===== config.mk =====
export PLATFORM = ihp-sg13g2
export DESIGN_NAME = ps_led_ctrl_flat
export DESIGN_NICKNAME = d
export VERILOG_FILES = /design/src/rtl/ps_led_ctrl_pkg.sv /design/src/rtl/ps_led_ctrl_if.sv /design/src/rtl/ps_led_ctrl_chan.sv /design/src/rtl/ps_led_ctrl.sv /design/src/flat_wrapper.sv
export SDC_FILE = /design/constraint.sdc
export NUM_CORES = 1
export LEC_CHECK = 0
export BUFFER_PORTS_ARGS = -buffer_cell sg13g2_buf_4
export CAP_MARGIN = 20
export CORE_ASPECT_RATIO = 1.1
export CORE_MARGIN = 25
export CORE_UTILIZATION = 50
export CTS_CLUSTER_DIAMETER = 40
export DETAILED_ROUTE_END_ITERATION = 7
export MAX_ROUTING_LAYER = Metal4
export PLACE_DENSITY_LB_ADDON = 0.12
export SYNTH_ARGS = -nofsm -noshare
export SYNTH_HDL_FRONTEND = slang
export SYNTH_SLANG_ARGS = --single-unit

===== constraint.sdc =====
create_clock -name clk -period 1.7 [get_ports clk]
set_clock_uncertainty 0.2 [all_clocks]
set_input_delay 0.17 -clock clk [delete_from_list [all_inputs] [get_ports clk]]
set_output_delay 0.17 -clock clk [all_outputs]
set_load 0.02 [all_outputs]

===== src/rtl/ps_led_ctrl_pkg.sv =====
// ps_led_pkg: shared encodings and field positions for the PS7 LED driver.
//   mode_e       : per-channel mode carried in cfg[MODE_HI:MODE_LO]
//   CFG_W/ARG_W  : config byte width and argument field width
//   BLINK_CNT_W  : width of the per-channel blink tick counter
//   BREATHE_STEP : ticks per duty step of the breathe triangle
//                  (used only when LED_BREATHE_EN is defined)
package ps_led_pkg;

  typedef enum logic [1:0] {
    MODE_OFF   = 2'b00,
    MODE_ON    = 2'b01,
    MODE_BLINK = 2'b10,
    MODE_PWM   = 2'b11
  } mode_e;

  localparam int CFG_W        = 8;
  localparam int MODE_HI      = 7;
  localparam int MODE_LO      = 6;
  localparam int ARG_W        = 6;
  localparam int PWM_W        = 6;
  localparam int BLINK_CNT_W  = 9;
  localparam int BREATHE_STEP = 4;

endpackage


===== src/rtl/ps_led_ctrl_if.sv =====
// ps_led_if: software-facing bundle of the LED driver.
//   cfg_i    : NCH config bytes (master -> slave)
//   commit_i : commit toggle, asynchronous to clk (master -> slave)
//   ack_o    : commit level echoed once the config is applied
//   led_o    : registered LED drive
//   tick_o   : one-cycle pulse every PRESC clk cycles
interface ps_led_if #(parameter int NCH = 2);
  logic [NCH*8-1:0] cfg_i;
  logic             commit_i;
  logic             ack_o;
  logic [NCH-1:0]   led_o;
  logic             tick_o;

  modport master (output cfg_i, output commit_i,
                  input ack_o, input led_o, input tick_o);
  modport slave  (input cfg_i, input commit_i,
                  output ack_o, output led_o, output tick_o);
endinterface


===== src/rtl/ps_led_ctrl_chan.sv =====
// ps_led_chan: one LED channel. Decodes the active config byte and holds the
// blink counter/phase (and breathe duty when LED_BREATHE_EN is defined).
//   clk, rst    : clock, asynchronous active-high reset
//   cfg_i       : active config byte ([7:6] mode, [5:0] arg)
//   tick_i      : prescaler tick
//   pwm_cnt_i   : shared 6-bit PWM phase
//   chg_i       : this channel's byte is being replaced on this edge
//   lit_o       : unregistered lit flag (polarity applied at the top)
// Optional feature macro: LED_BREATHE_EN (PWM arg=0 becomes a breathe ramp).
module ps_led_chan
  import ps_led_pkg::*;
(
  input  logic             clk,
  input  logic             rst,
  input  logic [CFG_W-1:0] cfg_i,
  input  logic             tick_i,
  input  logic [PWM_W-1:0] pwm_cnt_i,
  input  logic             chg_i,
  output logic             lit_o
);

  mode_e                  mode;
  logic [ARG_W-1:0]       arg;
  logic [BLINK_CNT_W-1:0] blink_cnt_q, blink_cnt_d;
  logic                   phase_q, phase_d;
  logic [BLINK_CNT_W-1:0] blink_last;
  logic [PWM_W-1:0]       pwm_ref;

  assign mode       = mode_e'(cfg_i[MODE_HI:MODE_LO]);
  assign arg        = cfg_i[ARG_W-1:0];
  // Last count of a half-period: (arg+1)*8-1 == {arg, 3'b111}
  assign blink_last = {arg, 3'b111};

  // A byte change wins over a coincident tick; outside BLINK the counter idles at 0.
  always_comb begin
    blink_cnt_d = blink_cnt_q;
    phase_d     = phase_q;
    if (chg_i || mode != MODE_BLINK) begin
      blink_cnt_d = '0;
      phase_d     = 1'b0;
    end else if (tick_i) begin
      if (blink_cnt_q == blink_last) begin
        blink_cnt_d = '0;
        phase_d     = ~phase_q;
      end else begin
        blink_cnt_d = blink_cnt_q + BLINK_CNT_W'(1);
      end
    end
  end

  always_ff @(posedge clk or posedge rst) begin
    if (rst) begin
      blink_cnt_q <= '0;
      phase_q     <= 1'b0;
    end else begin
      blink_cnt_q <= blink_cnt_d;
      phase_q     <= phase_d;
    end
  end

`ifdef LED_BREATHE_EN
  localparam int SUB_W = $clog2(BREATHE_STEP);

  logic [SUB_W-1:0] sub_q, sub_d;
  logic [PWM_W-1:0] duty_q, duty_d;
  logic             up_q, up_d;
  logic             breathe;

  assign breathe = (mode == MODE_PWM) && (arg == '0);

  // Triangle 0..63..0: direction flips as the duty lands on 63 or on 0.
  always_comb begin
    sub_d  = sub_q;
    duty_d = duty_q;
    up_d   = up_q;
    if (chg_i) begin
      sub_d  = '0;
      duty_d = '0;
      up_d   = 1'b1;
    end else if (breathe && tick_i) begin
      if (sub_q == SUB_W'(BREATHE_STEP - 1)) begin
        sub_d = '0;
        if (up_q) begin
          duty_d = duty_q + PWM_W'(1);
          if (duty_q == PWM_W'(62)) up_d = 1'b0;
        end else begin
          duty_d = duty_q - PWM_W'(1);
          if (duty_q == PWM_W'(1)) up_d = 1'b1;
        end
      end else begin
        sub_d = sub_q + SUB_W'(1);
      end
    end
  end

  always_ff @(posedge clk or posedge rst) begin
    if (rst) begin
      sub_q  <= '0;
      duty_q <= '0;
      up_q   <= 1'b1;
    end else begin
      sub_q  <= sub_d;
      duty_q <= duty_d;
      up_q   <= up_d;
    end
  end

  assign pwm_ref = breathe ? duty_q : arg;
`else
  // arg=0 compares pwm < 0, which is never true: constantly dark.
  assign pwm_ref = arg;
`endif

  always_comb begin
    lit_o = 1'b0;
    case (mode)
      MODE_OFF:   lit_o = 1'b0;
      MODE_ON:    lit_o = 1'b1;
      MODE_BLINK: lit_o = ~phase_q;
      MODE_PWM:   lit_o = (pwm_cnt_i < pwm_ref);
      default:    lit_o = 1'b0;
    endcase
  end

endmodule


===== src/rtl/ps_led_ctrl.sv =====
// ps_led_ctrl: multi-channel LED driver between PS7 GPIO and board LEDs.
//   clk : single clock domain      rst : asynchronous active-high reset
//   bus : ps_led_if slave (cfg_i, commit_i in; ack_o, led_o, tick_o out)
// Holds the commit synchroniser/latch, tick prescaler, shared PWM phase
// counter and the polarity-corrected LED output register.
// Optional feature macro: LED_BREATHE_EN (handled inside ps_led_chan).
module ps_led_ctrl
  import ps_led_pkg::*;
#(
  parameter int NCH     = 2,
  parameter int PRESC   = 25000,
  parameter int PWM_DIV = 16,
  parameter int POL     = 1
)(
  input  logic     clk,
  input  logic     rst,
  ps_led_if.slave  bus
);

  localparam int PRESC_W = (PRESC > 1) ? $clog2(PRESC) : 1;
  localparam int PDIV_W  = (PWM_DIV > 1) ? $clog2(PWM_DIV) : 1;
  localparam logic [NCH-1:0] LED_DARK = (POL != 0) ? '0 : '1;

  logic [2:0]           sync_q, sync_d;
  logic                 commit_edge;
  logic                 ack_q, ack_d;
  logic [NCH*CFG_W-1:0] act_q, act_d;
  logic [PRESC_W-1:0]   presc_q, presc_d;
  logic                 presc_wrap;
  logic                 tick_q, tick_d;
  logic [PDIV_W-1:0]    pdiv_q, pdiv_d;
  logic                 pdiv_wrap;
  logic [PWM_W-1:0]     pwm_q, pwm_d;
  logic [NCH-1:0]       led_q, led_d;
  logic [NCH-1:0]       lit;
  logic [NCH-1:0]       chg;

  // sync_q[1:0] is the synchroniser, sync_q[2] the edge-detect history.
  assign commit_edge = sync_q[2] ^ sync_q[1];
  assign presc_wrap  = (presc_q == PRESC_W'(PRESC - 1));
  assign pdiv_wrap   = (pdiv_q == PDIV_W'(PWM_DIV - 1));

  always_comb begin
    sync_d  = {sync_q[1:0], bus.commit_i};
    ack_d   = ack_q;
    act_d   = act_q;
    // cfg_i is held stable by software across the handshake, so it is
    // sampled directly on the synchronised commit edge.
    if (commit_edge) begin
      ack_d = sync_q[1];
      act_d = bus.cfg_i;
    end
    presc_d = presc_wrap ? '0 : presc_q + PRESC_W'(1);
    tick_d  = presc_wrap;
    pdiv_d  = pdiv_wrap ? '0 : pdiv_q + PDIV_W'(1);
    pwm_d   = pdiv_wrap ? pwm_q + PWM_W'(1) : pwm_q;
    led_d   = (POL != 0) ? lit : ~lit;
  end

  always_ff @(posedge clk or posedge rst) begin
    if (rst) begin
      sync_q  <= '0;
      ack_q   <= 1'b0;
      act_q   <= '0;
      presc_q <= '0;
      tick_q  <= 1'b0;
      pdiv_q  <= '0;
      pwm_q   <= '0;
      led_q   <= LED_DARK;
    end else begin
      sync_q  <= sync_d;
      ack_q   <= ack_d;
      act_q   <= act_d;
      presc_q <= presc_d;
      tick_q  <= tick_d;
      pdiv_q  <= pdiv_d;
      pwm_q   <= pwm_d;
      led_q   <= led_d;
    end
  end

  // Only channels whose byte actually changes restart their blink/breathe state.
  for (genvar gi = 0; gi < NCH; gi++) begin : g_chan
    assign chg[gi] = commit_edge &&
                     (bus.cfg_i[gi*CFG_W +: CFG_W] != act_q[gi*CFG_W +: CFG_W]);

    ps_led_chan u_chan (
      .clk       (clk),
      .rst       (rst),
      .cfg_i     (act_q[gi*CFG_W +: CFG_W]),
      .tick_i    (tick_q),
      .pwm_cnt_i (pwm_q),
      .chg_i     (chg[gi]),
      .lit_o     (lit[gi])
    );
  end

  assign bus.ack_o  = ack_q;
  assign bus.led_o  = led_q;
  assign bus.tick_o = tick_q;

endmodule


===== src/flat_wrapper.sv =====
// flat-port wrapper written by rule: the top's interface ports become plain ports
module ps_led_ctrl_flat import ps_led_pkg::*;
#(
  parameter int NCH     = 2,
  parameter int PRESC   = 25000,
  parameter int PWM_DIV = 16,
  parameter int POL     = 1
)
  (clk, rst, bus_cfg_i, bus_commit_i, bus_ack_o, bus_led_o, bus_tick_o);
  ps_led_if #(.NCH(NCH)) bus_i ();
  input  logic clk;
  input  logic rst;
  input wire logic [$bits(bus_i.cfg_i)-1:0] bus_cfg_i;
  input wire logic [$bits(bus_i.commit_i)-1:0] bus_commit_i;
  output wire logic [$bits(bus_i.ack_o)-1:0] bus_ack_o;
  output wire logic [$bits(bus_i.led_o)-1:0] bus_led_o;
  output wire logic [$bits(bus_i.tick_o)-1:0] bus_tick_o;
  assign bus_i.cfg_i = bus_cfg_i;
  assign bus_i.commit_i = bus_commit_i;
  assign bus_ack_o = bus_i.ack_o;
  assign bus_led_o = bus_i.led_o;
  assign bus_tick_o = bus_i.tick_o;
  ps_led_ctrl #(.NCH(NCH), .PRESC(PRESC), .PWM_DIV(PWM_DIV), .POL(POL)) u_core (.clk(clk), .rst(rst), .bus(bus_i));
endmodule

## Word level (Yosys, flattened, before mapping)

Cells that the tools add are included.

- Mux-type cells: 16
- $lt $le $gt $ge: 2
- Add/sub/neg operators: 5
- Eq/ne operators: 14
- Reductions and logical operators: 12
- Bitwise gates (word level): 3

Operators with widths:

| kind | count |
|---|---|
| $mux 9 | 6 |
| $add 9x1->9 const B | 2 |
| $eq 9x9->1 | 2 |
| $ne 8x8->1 | 2 |
| $add 15x1->15 const B | 1 |
| $eq 15x15->1 const B | 1 |
| $mux 15 | 1 |
| $lt 6x6->1 | 2 |
| $eq 2x2->1 const B | 4 |
| $pmux 1 s4 | 2 |
| $reduce_bool 2->1 | 4 |
| $add 6x1->6 const B | 1 |
| $mux 1 | 6 |
| $add 4x1->4 const B | 1 |
| $eq 2x1->1 const B | 2 |
| $eq 4x4->1 const B | 1 |
| $logic_not 2->1 | 2 |
| $mux 4 | 1 |
| $ne 2x2->1 const B | 2 |
| $reduce_and 2->1 | 2 |
| $logic_and 1x1->1 | 2 |
| $logic_or 1x1->1 | 2 |
| $not 1->1 | 2 |
| $xor 1x1->1 | 1 |

- Input bits: 19
- Word-level logic and storage cells: 64
- Output and inout port bits: 4
- Register bits: 68

## Longest topological paths before layout

Gate-level depths: netlist (run 1).

- Word-level depth: 5
- Depth in mapped cells: 6
- Mapped depth without buffers: 5

## By module

From an unflattened synthesis (run 1), not the netlist that was laid out.

- Cells, all modules: 323
- Area, all modules: 6156.1 µm²

Modules (own cells, without submodules):

| module | area each (µm²) | instances | sequential area each (µm²) | cells each |
|---|---|---|---|---|
| ps_led_ctrl | 3757.6 | 1 | 2351.5 | 163 |
| ps_led_chan | 1199.2 | 2 | 489.9 | 80 |

## Worst setup path after synthesis (run 1)

OpenSTA, ideal clock, no wires.

- Path kind: register -> register
- From: register u_core.tick_q, in the netlist u_core.bus.tick_o
- To: register u_core.g_chan[0].u_chan.blink_cnt_q[8]
- Slack: 335 ps
- Setup time: 123 ps
- Cell stages (with the launch flop): 7
- Arrival time: 1042 ps
- Data required time: 1377 ps
- Cells stage by stage: dfrbpq_1 buf_8 nand4_1 nor3_2 nand4_1 xor2_1 nor2_2

- Longest elaborated chain between the ends: 1

Ends and longest elaborated chain:

| item | RTL line | RTL |
|---|---|---|
| start, declared | ps_led_ctrl.sv:30 | `logic tick_q, tick_d;` |
| start signal, assigned | ps_led_ctrl.sv:75 | `tick_q <= tick_d;` |
| $reduce_bool 2->1 (no source line) | n/a |  |
| end signal, assigned | ps_led_ctrl_chan.sv:56 | `blink_cnt_q <= blink_cnt_d;` |
| end, declared | ps_led_ctrl_chan.sv:24 | `logic [BLINK_CNT_W-1:0] blink_cnt_q, blink_cnt_d;` |

Every way passes these cells.
A chain may end at the register's enable or synchronous reset.

## Worst setup path after layout (run 1)

- From: register u_core.act_q[14]
- To: register u_core.g_chan[1].u_chan.blink_cnt_q[5]

- Longest elaborated chain between the ends: 4
- Elaborated cells between the ends (all ways): 6
- Classes of those cells: 2 x eq/ne; 1 x mux; 3 x reduce/logical

Ends and longest elaborated chain:

| item | RTL line | RTL |
|---|---|---|
| start, declared | ps_led_ctrl.sv:27 | `logic [NCH*CFG_W-1:0] act_q, act_d;` |
| start signal, assigned | ps_led_ctrl.sv:73 | `act_q <= act_d;` |
| $ne 8x8->1 | ps_led_ctrl.sv:85 | `(bus.cfg_i[gi*CFG_W +: CFG_W] != act_q[gi*CFG_W +: CFG_W]);` |
| $logic_and 1x1->1 | ps_led_ctrl.sv:84 | `assign chg[gi] = commit_edge &&` |
| $logic_or 1x1->1 (*) | ps_led_ctrl_chan.sv:38 | `if (chg_i \|\| mode != MODE_BLINK) begin` |
| $mux 9 / $reduce_bool 2->1 (equally long branches) | n/a |  |
| end signal, assigned | ps_led_ctrl_chan.sv:56 |  |
| end, declared | ps_led_ctrl_chan.sv:24 |  |

Every way passes the cells marked *; elsewhere a longest branch is shown, timed or not.

==> key figures, run 1 <==
Die
  – Die area: 0.0257 mm^2
  – Initial Util: 0.513
  – Rows: 30
  – Core ar.: 0.0119 mm^2
  – # IOs: 23
  – Die extent in y: 166 um
  – Die width: 155 um
  – Well-Tap Cells: 0

Placement
  – GPL Wtd Cong: 0.619
  – DP Wirelength: 6950 um
  – Port bufs: 22
  – Cell Area, Placed: 0.00650 mm^2

Worst setup path
  – Kind of critical path: reg -> reg
  – Crit-path max FO: 8
  – Setup crit start kind: register
  – Worst path slowest cell: dfrbpq_1
  – Worst stage delay on the critical path: 250 ps
  – Crit. End Element: register
  – Cell chain of the critical path: xnor2_1, nand4_1, o21ai_1, nand2b_1, buf_1, a21oi_1
  – WP data required: 1710 ps
  – CP arrival: 1430 ps

Timing
  – Finish-stage setup viols: 0
  – Final Max Tran Viols: 0
  – Fin crit share: 0.839
  – Worst-margin pin slew: 269 ps
  – Fin crit period: 1430 ps
  – RSZ-0062 raised after global routing: false
  – Max Clock Freq: 0.701 GHz
  – Fin Setup TNS: 0 ps
  – Max-fanout violation count: 1
  – Final hold vios: 0
  – Max transition margin: 0.893

Power and ir drop
  – Int Pwr: 3.12 mW
  – Clock network power share: 0.314
  – LEAKAGE: 334 nW
  – Switch share: 0.171
  – Sequential power share: 0.606
  – Max IR drop VDD: 3220 uV
  – Switching pwr: 0.644 mW
  – PwrDens: 518 mW/mm^2
  – Logic pwr share: 0.080

Clocking
  – Post-CTS setup buffers: 0
  – Clk Latency, worst-skew pair: 340 ps
  – CTS buffer count: 17
  – H-tree depth: 4
  – CTS tree: done
  – Clk sinks: 68
  – Max Root-Sink Buffers: 2
  – Reg clk slew, reported paths: 30 ps
  – Root Buffer: buf_4

Drt
  – Drt wl/cell: 22.8 um
  – Number of vias per cell: 5.94
  – Total vias in the final route: 2448
  – Drc violations: 0
  – Drt first pass iters: 4
  – Iteration-0 DRC Markers: 91
  – DRT Wirelength: 9410 um
  – Final ANT Viol Nets: 0

Final layout
  – Fin nets: 421
  – Final core occ: 0.612
  – Fill count: 595
  – Design Area, Final: 0.00726 mm^2
  – Layout cell share with drive strength beyond 1: 0.112
  – Area growth, synth to finish: 19.3%
  – Ant diodes: 0

Status
  – Status: finished with violations
  – Failing checks: max-fanout violations

Global routing
  – Grt ovf: 0
  – Initial antenna violation count: 0
  – Largest net degree at the start of global routing: 17
  – Gr usage total: 0.0749
  – Number of global-route vias before repair: 2655
  – First-pass GRT wire length: 15900 um

Synth
  – Mapped Nets: 347
  – #FFs+latches synth: 68
  – YS warnings: 1
  – Mapped Area: 0.00609 mm^2
  – Mean Syn Cell Area: 18.6 um^2
  – Synth Instances: 328
  – Register area share after synthesis: 0.547
  – Number of distinct library cells after synthesis: 27
  – Top FF cell, synth: dfrbpq_1

Min path
  – Tightest Hold Check Type: reg -> reg

Flow run
  – Max_cap viols: 0
-- metal layers --
metal   vias to the layer above  GRT usage  wire length (um)
Metal2                     1093      0.134              5170
Metal3                       33     0.0863              4050
Metal1                     1322          -                 -
Metal4                        0    0.00104               192
Metal5                        -          -                 0
-- worst max-delay path, delay by kind of cell, from the launching register on --
family,cells,cell delay (ps)
AOI/OAI and AO/OA,2,240
xor gates and xnor gates,1,120
buffers and inverters,1,180
DFF,1,250
and+or+nand+nor,2,310
-- layout make-up --
cell class | count | area, um^2 | share of cell area
flip-flops and latches | 68 | 3330 | 0.459
clock buffers | 17 | 392 | 0.0540
clock inverters | 12 | 65.3 | 0.00899
repair buffers | 62 | 787 | 0.108
multi-input cells | 231 | 2570 | 0.353
inverters | 22 | 122 | 0.0167
-- through the flow --
step	setup slack [ps]	std cells	power (mW)	hold slack, ps
after floorplan	335	328	2.47	-16.4
after global placement	208	364	2.57	-15.6
after detailed placement	262	364	2.57	-13.8
after CTS	224	412	3.80	43.9
after global routing	122	412	3.90	54.7
final	274	412	3.76	47.9
-- layout by cell type, fill, tap and decap left out, types with 13 or more instances in the layout --
| cell | count |
|---|---|
| a21oi_1 | 13 |
| buf_1 | 18 |
| buf_4 | 23 |
| buf_8 | 16 |
| dfrbpq_1 | 68 |
| dlygate4sd3_1 | 19 |
| inv_1 | 33 |
| nand2_1 | 24 |
| nand3_1 | 14 |
| nand4_1 | 13 |
| nor2_1 | 29 |
| o21ai_1 | 21 |
| xnor2_1 | 42 |
| xor2_1 | 22 |
-- registers in the layout, indices dropped and copies added, names as in the netlist --
signal / flops
u_core.g_chan.u_chan.phase_q: 2
u_core.bus.tick_o: 1
u_core.pwm_q: 6
u_core.bus.led_o: 2
u_core.g_chan.u_chan.blink_cnt_q: 18
u_core.act_q: 16
u_core.bus.ack_o: 1
u_core.presc_q: 15
u_core.sync_q: 3
u_core.pdiv_q: 4
-- cell families after synthesis --
logic type	synth area share
mux	0.0358
compound gates	0.0650
flops	0.547
buf+inv	0.0313
xor+xnor	0.153
simple gates	0.168
-- worst paths after layout --
path	from	cells past startpoint	slack [ps]	end
max	u_core.act_q[14]	6	270	u_core.g_chan[1].u_chan.blink_cnt_q[5]
min	u_core.sync_q[1]	0	50	u_core.sync_q[2]
max reg2reg	u_core.act_q[14]	6	270	u_core.g_chan[1].u_chan.blink_cnt_q[5]
min reg2reg	u_core.sync_q[1]	0	50	u_core.sync_q[2]
max in group asynchronous	rst	5	550	u_core.act_q[12]
min in group asynchronous	rst	3	270	u_core.g_chan[0].u_chan.blink_cnt_q[3]
-- cell usage after synthesis, drive strengths merged, types with 3 or more instances --
| master | n | area, um^2 |
|---|---|---|
| and2 | 3 | 27.2 |
| nor2b | 5 | 45.4 |
| a22oi | 4 | 43.4 |
| nand3 | 14 | 127 |
| nand2b | 8 | 72.6 |
| mux2 | 12 | 218 |
| dfrbpq | 68 | 3330 |
| a221oi | 3 | 43.5 |
| buf | 7 | 70.8 |
| nand2 | 24 | 174 |
| o21ai | 21 | 191 |
| nor4 | 4 | 54.4 |
| and4 | 3 | 43.5 |
| nor2 | 30 | 221 |
| nor3 | 5 | 52.6 |
| xor2 | 22 | 319 |
| a21oi | 13 | 118 |
| nand3b | 4 | 50.8 |
| nand4 | 13 | 142 |
| xnor2 | 42 | 610 |
| inv | 22 | 120 |
-- power groups by stage --
stage	clock, mW	sequential (mW)	combinational (mW)
after floorplan	0	2.29	0.181
after global placement	0	2.30	0.271
after detailed placement	0	2.30	0.273
after CTS	1.21	2.28	0.304
after global routing	1.28	2.29	0.332
final	1.18	2.28	0.302
-- repair_timing --
item                                   CTS  global route
resized for setup                        0             0
hold buffers                            19             0
endpoints found under the hold margin   22             0
Power figures use the tool's default switching activity.
==> run 2: changes to the inputs <==
clock period = 1.4 ns   (was 1.7 ns; I/O delays follow)
==> key figures, run 2 (synthesis gave the netlist of run 1 again) <==
Clocking
  – H-tree depth: 4 (unchanged)
  – Clk Latency, worst-skew pair: 330 ps (was 340 ps)
  – Reg clk slew, reported paths: 30 ps (about the same)
  – Clk sinks: 68 (unchanged)
  – CTS tree: done (unchanged)
  – Max Root-Sink Buffers: 2 (unchanged)
  – CTS buffer count: 17 (unchanged)
  – Root Buffer: buf_4 (unchanged)

Min path
  – Tightest Hold Check Type: reg -> reg (unchanged)
  – Hold Path Sink: u_core.sync_q[2] (unchanged)
  – Min-Delay Path Depth: 0 (unchanged)
  – Hold_sp: u_core.sync_q[1] (unchanged)

Die
  – Initial Util: 0.513 (unchanged)
  – Well-Tap Cells: 0 (unchanged)
  – Rows: 30 (unchanged)
  – Die width: 155 um (unchanged)
  – Core ar.: 0.0119 mm^2 (unchanged)
  – Die extent in y: 166 um (unchanged)
  – Die area: 0.0257 mm^2 (unchanged)
  – # IOs: 23 (unchanged)

Final layout
  – Commonest non-fill, non-tap cells in the layout: dfrbpq_1, xnor2_1, inv_1 (unchanged)
  – Design Area, Final: 0.00746 mm^2 (was 0.00726 mm^2)
  – Area growth, synth to finish: 22.6% (was 19.3%)
  – Ant diodes: 0 (unchanged)
  – Fin nets: 435 (was 421)
  – Reg with most FFs: u_core.g_chan.u_chan.blink_cnt_q (unchanged)
  – Layout cell share with drive strength beyond 1: 0.164 (was 0.112)
  – Largest register FFs: 18 (unchanged)
  – Leading registers by flop count: u_core.g_chan.u_chan.blink_cnt_q: 18 flops, u_core.act_q: 16 flops, u_core.presc_q: 15 flops (unchanged)
  – Most common cell after layout, fill and taps aside: dfrbpq_1 (unchanged)

Worst setup path
  – CP arrival: 1330 ps (was 1430 ps)
  – Worst R2R End: u_core.g_chan[1].u_chan.blink_cnt_q[3] (was u_core.g_chan[1].u_chan.blink_cnt_q[5])
  – WP data required: 1420 ps (was 1710 ps)
  – R2R Setup Slk: 90 ps (was 270 ps)
  – Crit-path max FO: 6 (was 8)
  – Kind of critical path: reg -> reg (unchanged)
  – Reg2reg start: u_core.act_q[11] (was u_core.act_q[14])
  – Reg2reg path depth: 7 (was 6)
  – Setup crit start kind: register (unchanged)
  – Crit. End Element: register (unchanged)

Global routing
  – Number of global-route vias before repair: 2699 (was 2655)
  – Initial antenna violation count: 0 (unchanged)
  – Gr usage total: 0.0777 (was 0.0749)
  – Grt ovf: 0 (unchanged)
  – Largest net degree at the start of global routing: 17 (unchanged)
  – First-pass GRT wire length: 16300 um (was 15900 um)

Drt
  – Metal4 Routed Length: 412 um (was 192 um)
  – Drt wl/cell: 23.3 um (was 22.8 um)
  – Final ANT Viol Nets: 0 (unchanged)
  – Metal2 wire length: 5350 um (was 5170 um)
  – DRT Wirelength: 9910 um (was 9410 um)
  – Drt first pass iters: 4 (unchanged)
  – Drc violations: 0 (unchanged)
  – Total vias in the final route: 2573 (was 2448)
  – Top sig layer: Metal4 (unchanged)
  – Metal3 wire len: 4150 um (was 4050 um)
  – Iteration-0 DRC Markers: 146 (was 91)
  – Number of vias per cell: 6.04 (was 5.94)

Timing
  – Fin crit period: 1310 ps (was 1430 ps)
  – Max Clock Freq: 0.762 GHz (was 0.701 GHz)
  – Fin Setup TNS: 0 ps (unchanged)
  – Max-fanout violation count: 1 (unchanged)
  – Final hold vios: 0 (unchanged)
  – Fin crit share: 0.937 (was 0.839)
  – Finish-stage setup viols: 0 (unchanged)
  – Final Max Tran Viols: 0 (unchanged)
  – Worst-margin pin slew: 198 ps (was 269 ps)
  – Max transition margin: 0.921 (was 0.893)

Placement
  – DP Wirelength: 7000 um (was 6950 um)
  – Cell Area, Placed: 0.00663 mm^2 (was 0.00650 mm^2)
  – GPL Wtd Cong: 0.611 (was 0.619)
  – Port bufs: 22 (unchanged)

Flow run
  – Max_cap viols: 0 (unchanged)

Status
  – Failing checks: max-fanout violations (unchanged)
  – Status: finished with violations (unchanged)

Power and ir drop
  – Max IR drop VDD: 6000 uV (was 3220 uV)
  – PwrDens: 620 mW/mm^2 (was 518 mW/mm^2)
  – LEAKAGE: 326 nW (was 334 nW)
[run 2: repair_timing]
| item | CTS | global route |
|---|---|---|
| endpoints found under the hold margin | 24 | 0 |
| endpoints found under the setup margin | 0 | 18 |
| hold buffers | 19 | 0 |
| resized for setup | 0 | 13 |
| setup buffers | 0 | 4 |
[run 2: worst max-delay path by stage]
stage,startpoint,endpoint,cells past startpoint
2_1_floorplan,u_core.bus.tick_o,u_core.g_chan[0].u_chan.blink_cnt_q[8],6
3_3_place_gp,u_core.g_chan[1].u_chan.blink_cnt_q[5],u_core.g_chan[1].u_chan.blink_cnt_q[6],5
3_5_place_dp,u_core.presc_q[0],u_core.presc_q[13],6
4_1_cts,u_core.g_chan[1].u_chan.blink_cnt_q[5],u_core.g_chan[1].u_chan.blink_cnt_q[5],6
5_1_grt,u_core.g_chan[1].u_chan.blink_cnt_q[5],u_core.g_chan[1].u_chan.blink_cnt_q[5],6
6_report,u_core.act_q[11],u_core.g_chan[1].u_chan.blink_cnt_q[3],7
[run 2: metrics by stage]
stage / std cells / power, mW / setup WS [ps] / hold slack (ps) / util
2_1_floorplan: 328 / 3.00 / 35.2 / -27.8 / -
3_3_place_gp: 374 / 3.14 / 87.0 / -12.6 / 0.559
3_5_place_dp: 374 / 3.15 / 59.2 / -14.2 / 0.559
4_1_cts: 422 / 4.64 / 23.6 / 47.5 / 0.623
5_1_grt: 426 / 4.79 / -11.5 / 51.6 / 0.629
6_report: 426 / 4.62 / 88.3 / 47.0 / 0.629
[run 2: layer usage]
metal   up-vias  global-route usage
Metal5        -                   -
Metal2     1176               0.140
Metal3       48              0.0871
Metal1     1349                   -
Metal4        0             0.00329
[run 2: area by class of cell]
| class | count | area, um^2 |
|---|---|---|
| Fill cell | 588 | 4410 |
| Sequential cell | 68 | 3350 |
| Multi-Input combinational cell | 231 | 2570 |
| Timing Repair Buffer | 76 | 965 |
| Clock buffer | 17 | 392 |
| Inverter | 22 | 122 |
| Clock inverter | 12 | 65.3 |
[run 2: critical path: stages, from the launching register on]
cell	delay, ps
dfrbpq_2	220
xor2_1	130
nor4_2	210
buf_2	140
a21oi_2	100
buf_1	100
nand2b_1	40
a21oi_1	50
[run 2: power by group]
part	switching, mW	internal, mW
Clock	0.566	0.886
Combinational	0.176	0.229
Sequential	0.0650	2.70
==> run 3: changes to the inputs <==
ABC_AREA = 1   (was not set)
==> key figures, run 3 <==
Placement
  – DP Wirelength: 7700 um (was 7000 um)
  – Port bufs: 22 (unchanged)
  – Placement Setup Slack: -46.5 ps (was 59.2 ps)
  – GPL Wtd Cong: 0.605 (was 0.611)

Timing
  – Max-fanout violation count: 1 (unchanged)
  – Worst-margin pin slew: 224 ps (was 198 ps)
  – Fin crit share: 0.996 (was 0.937)
  – Finish-stage setup viols: 0 (unchanged)
  – Worst setup margin: 5.66 ps (was 88.3 ps)
  – Final hold vios: 0 (unchanged)
  – Max transition margin: 0.910 (was 0.921)
  – Max Clock Freq: 0.717 GHz (was 0.762 GHz)
  – Fin Setup TNS: 0 ps (unchanged)
  – RSZ-0062 raised after global routing: true
  – Fin crit period: 1390 ps (was 1310 ps)
  – Final Max Tran Viols: 0 (unchanged)

Clocking
  – Reg clk slew, reported paths: 30 ps (about the same)
  – Clk sinks: 68 (unchanged)
  – Max Root-Sink Buffers: 2 (unchanged)
  – Root Buffer: buf_4 (unchanged)
  – Clk Latency, worst-skew pair: 330 ps (about the same)
  – H-tree depth: 4 (unchanged)
  – CTS tree: done (unchanged)
  – CTS buffer count: 17 (unchanged)

Final layout
  – Fin nets: 514 (was 435)
  – Reg with most FFs: u_core.g_chan.u_chan.blink_cnt_q (unchanged)
  – Leading registers by flop count: u_core.g_chan.u_chan.blink_cnt_q: 18 flops, u_core.act_q: 16 flops, u_core.presc_q: 15 flops (unchanged)
  – Layout cell share with drive strength beyond 1: 0.185 (was 0.164)
  – Fill count: 603 (was 588)
  – Most common cell after layout, fill and taps aside: inv_1 (was dfrbpq_1)
  – Largest register FFs: 18 (unchanged)
  – Area growth, synth to finish: 26.6% (was 22.6%)
  – Commonest non-fill, non-tap cells in the layout: inv_1, dfrbpq_1, buf_1 (was dfrbpq_1, xnor2_1, inv_1)
  – Ant diodes: 0 (unchanged)

Global routing
  – Number of global-route vias before repair: 2966 (was 2699)
  – Largest net degree at the start of global routing: 17 (unchanged)
  – Grt ovf: 0 (unchanged)
  – Initial antenna violation count: 0 (unchanged)
  – First-pass GRT wire length: 17200 um (was 16300 um)
  – Gr usage total: 0.0805 (was 0.0777)

Worst setup path
  – Setup crit start kind: register (unchanged)
  – Worst R2R End: u_core.presc_q[14] (was u_core.g_chan[1].u_chan.blink_cnt_q[3])
  – Crit-path max FO: 3 (was 6)
  – Worst path slowest cell: dfrbpq_2 (unchanged)
  – Reg2reg start: u_core.presc_q[0] (was u_core.act_q[11])
  – Worst stage delay on the critical path: 200 ps (was 220 ps)
  – WP data required: 1420 ps (about the same)
  – Crit. End Element: register (unchanged)
  – Crit path from: u_core.presc_q[0] (was u_core.act_q[11])
  – CP bufs+invs: 0 (was 2)
  – R2R Setup Slk: 6 ps (was 90 ps)
  – Reg2reg path depth: 9 (was 7)
  – Crit-path leading delay family: simple AND/OR/NAND/NOR gates (unchanged)
  – Kind of critical path: reg -> reg (unchanged)
  – CP arrival: 1410 ps (was 1330 ps)
  – Cell chain of the critical path: nand2_2, nor3_2, nand3_1, nor3_2, nand3_1, nor3_2, nand2_2, nand2b_2, nor2b_2 (was xor2_1, nor4_2, buf_2, a21oi_2, buf_1, nand2b_1, a21oi_1)
  – Crit-path most repeated cell: nor3_2
  – Crit. path cell count: 9 (was 7)
  – Setup crit end: u_core.presc_q[14] (was u_core.g_chan[1].u_chan.blink_cnt_q[3])

Power and ir drop
  – Logic pwr share: 0.098 (was 0.087)
  – Int Pwr: 3.83 mW (was 3.82 mW)
  – Switching pwr: 0.846 mW (was 0.806 mW)
  – LEAKAGE: 304 nW (was 326 nW)
  – Clock network power share: 0.314 (about the same)
  – PwrDens: 592 mW/mm^2 (was 620 mW/mm^2)
  – Max IR drop VDD: 11800 uV (was 6000 uV)
  – Switch share: 0.181 (was 0.174)
  – Sequential power share: 0.588 (was 0.598)
  – Total power: 4.68 mW (was 4.62 mW)

Drt
  – Total vias in the final route: 2844 (was 2573)
  – Drt wl/cell: 20.5 um (was 23.3 um)
  – Iteration-0 DRC Markers: 190 (was 146)
  – Drt first pass iters: 4 (unchanged)
  – DRT Wirelength: 10400 um (was 9910 um)
  – Drc violations: 0 (unchanged)
  – Number of vias per cell: 5.60 (was 6.04)
  – Final ANT Viol Nets: 0 (unchanged)

Synth
  – Most frequent cell after synthesis: dfrbpq_1 (unchanged)
  – Number of distinct library cells after synthesis: 26 (was 27)
  – Mapped Nets: 399 (was 347)
  – Top post-synthesis cells by area: dfrbpq_1, nand2_1, xor2_1, xnor2_1, inv_1 (was dfrbpq_1, xnor2_1, xor2_1, mux2_1, nor2_1)
  – Synth Instances: 380 (was 328)
  – YS warnings: 1 (unchanged)
  – Mapped Area: 0.00623 mm^2 (was 0.00609 mm^2)
  – Synth area leader: dfrbpq_1 (unchanged)
  – Synth top area share: 0.534 (was 0.547)
  – #FFs+latches synth: 68 (unchanged)
  – Mean Syn Cell Area: 16.4 um^2 (was 18.6 um^2)
  – Post-synth top cells: dfrbpq_1, nand2_1, inv_1 (was dfrbpq_1, xnor2_1, nor2_1)
  – Top FF cell, synth: dfrbpq_1 (unchanged)
  – Register area share after synthesis: 0.534 (was 0.547)

Status
  – Status: finished with violations (unchanged)
  – Failing checks: max-fanout violations (unchanged)

Die
  – # IOs: 23 (unchanged)
  – Rows: 30 (unchanged)
  – Die area: 0.0261 mm^2 (was 0.0257 mm^2)
  – Core ar.: 0.0120 mm^2 (was 0.0119 mm^2)
  – Initial Util: 0.521 (was 0.513)
  – Well-Tap Cells: 0 (unchanged)
  – Die width: 156 um (was 155 um)
  – Die extent in y: 167 um (was 166 um)

Min path
  – Tightest Hold Check Type: reg -> reg (unchanged)

Flow run
  – Max_cap viols: 0 (unchanged)
## run 3: cell count changes after synthesis, sizes merged, moves of 10 or more
cell,previous run,this run
inv,22,51
xnor2,42,26
mux2,12,2
nor3,5,16
nand3,14,24
nand2,24,59
## run 3: logic make-up (layout without fill, tap and decap cells)
| family | count (synthesis) | in the layout | share of synthesized area |
|---|---|---|---|
| simple gates | 153 | 153 | 0.209 |
| flops | 68 | 68 | 0.534 |
| buf+inv | 56 | 184 | 0.0524 |
| xor+xnor | 54 | 54 | 0.126 |
| compound gates | 47 | 47 | 0.0730 |
| mux | 2 | 2 | 0.00582 |
## run 3: power by group through the flow
stage / clock network [mW] / registers [mW] / logic (mW)
2_1_floorplan: 0 / 2.77 / 0.210
3_3_place_gp: 0 / 2.77 / 0.385
3_5_place_dp: 0 / 2.77 / 0.386
4_1_cts: 1.50 / 2.74 / 0.423
5_1_grt: 1.59 / 2.75 / 0.511
6_report: 1.47 / 2.75 / 0.459
## run 3: worst min-delay path by stage
stage	start	end	slack, ps	cells after the start
global placement	u_core.sync_q[0]	u_core.sync_q[1]	-6	0
finish	u_core.sync_q[0]	u_core.sync_q[1]	0.3	0
detailed placement	u_core.sync_q[0]	u_core.sync_q[1]	-6	0
floorplan	bus_commit_i	u_core.sync_q[0]	-30	0
CTS	u_core.sync_q[0]	u_core.sync_q[1]	4	0
global route	bus_cfg_i[13]	u_core.act_q[13]	7	4
## run 3: repair_timing
item                       CTS  global route
hold endpoints to repair    26             0
pin swaps                    2            14
resized for setup            4            37
hold buffers                18             0
setup endpoints to repair    6            20
setup buffers                0            10
## run 3: cell type report
cell class | instances | area (um^2) | area share
flip-flops and latches | 68 | 3350 | 0.425
repair buffers | 101 | 1070 | 0.136
multi-input cells | 256 | 2690 | 0.341
inverters | 51 | 299 | 0.0379
clock inverters | 12 | 65.3 | 0.00827
clock buffers | 20 | 414 | 0.0524
## run 3: routing by layer
layer	share of wire	vias up	global-route usage	routed length [um]
Metal1	-	1538	-	-
Metal2	0.54	1240	0.147	5570
Metal3	0.42	66	0.0868	4370
Metal4	0.045	0	0.00584	471
Metal5	0	-	-	0
## run 3: stage by stage
step	utilization	std cells	hold slack [ps]	cell area, um^2
global route	0.659	508	7.33	7890
floorplan	-	380	-27.8	6240
finish	0.659	508	0.343	7890
detailed placement	0.579	451	-5.77	6930
CTS	0.644	501	4.09	7710
global placement	0.579	451	-5.67	6930
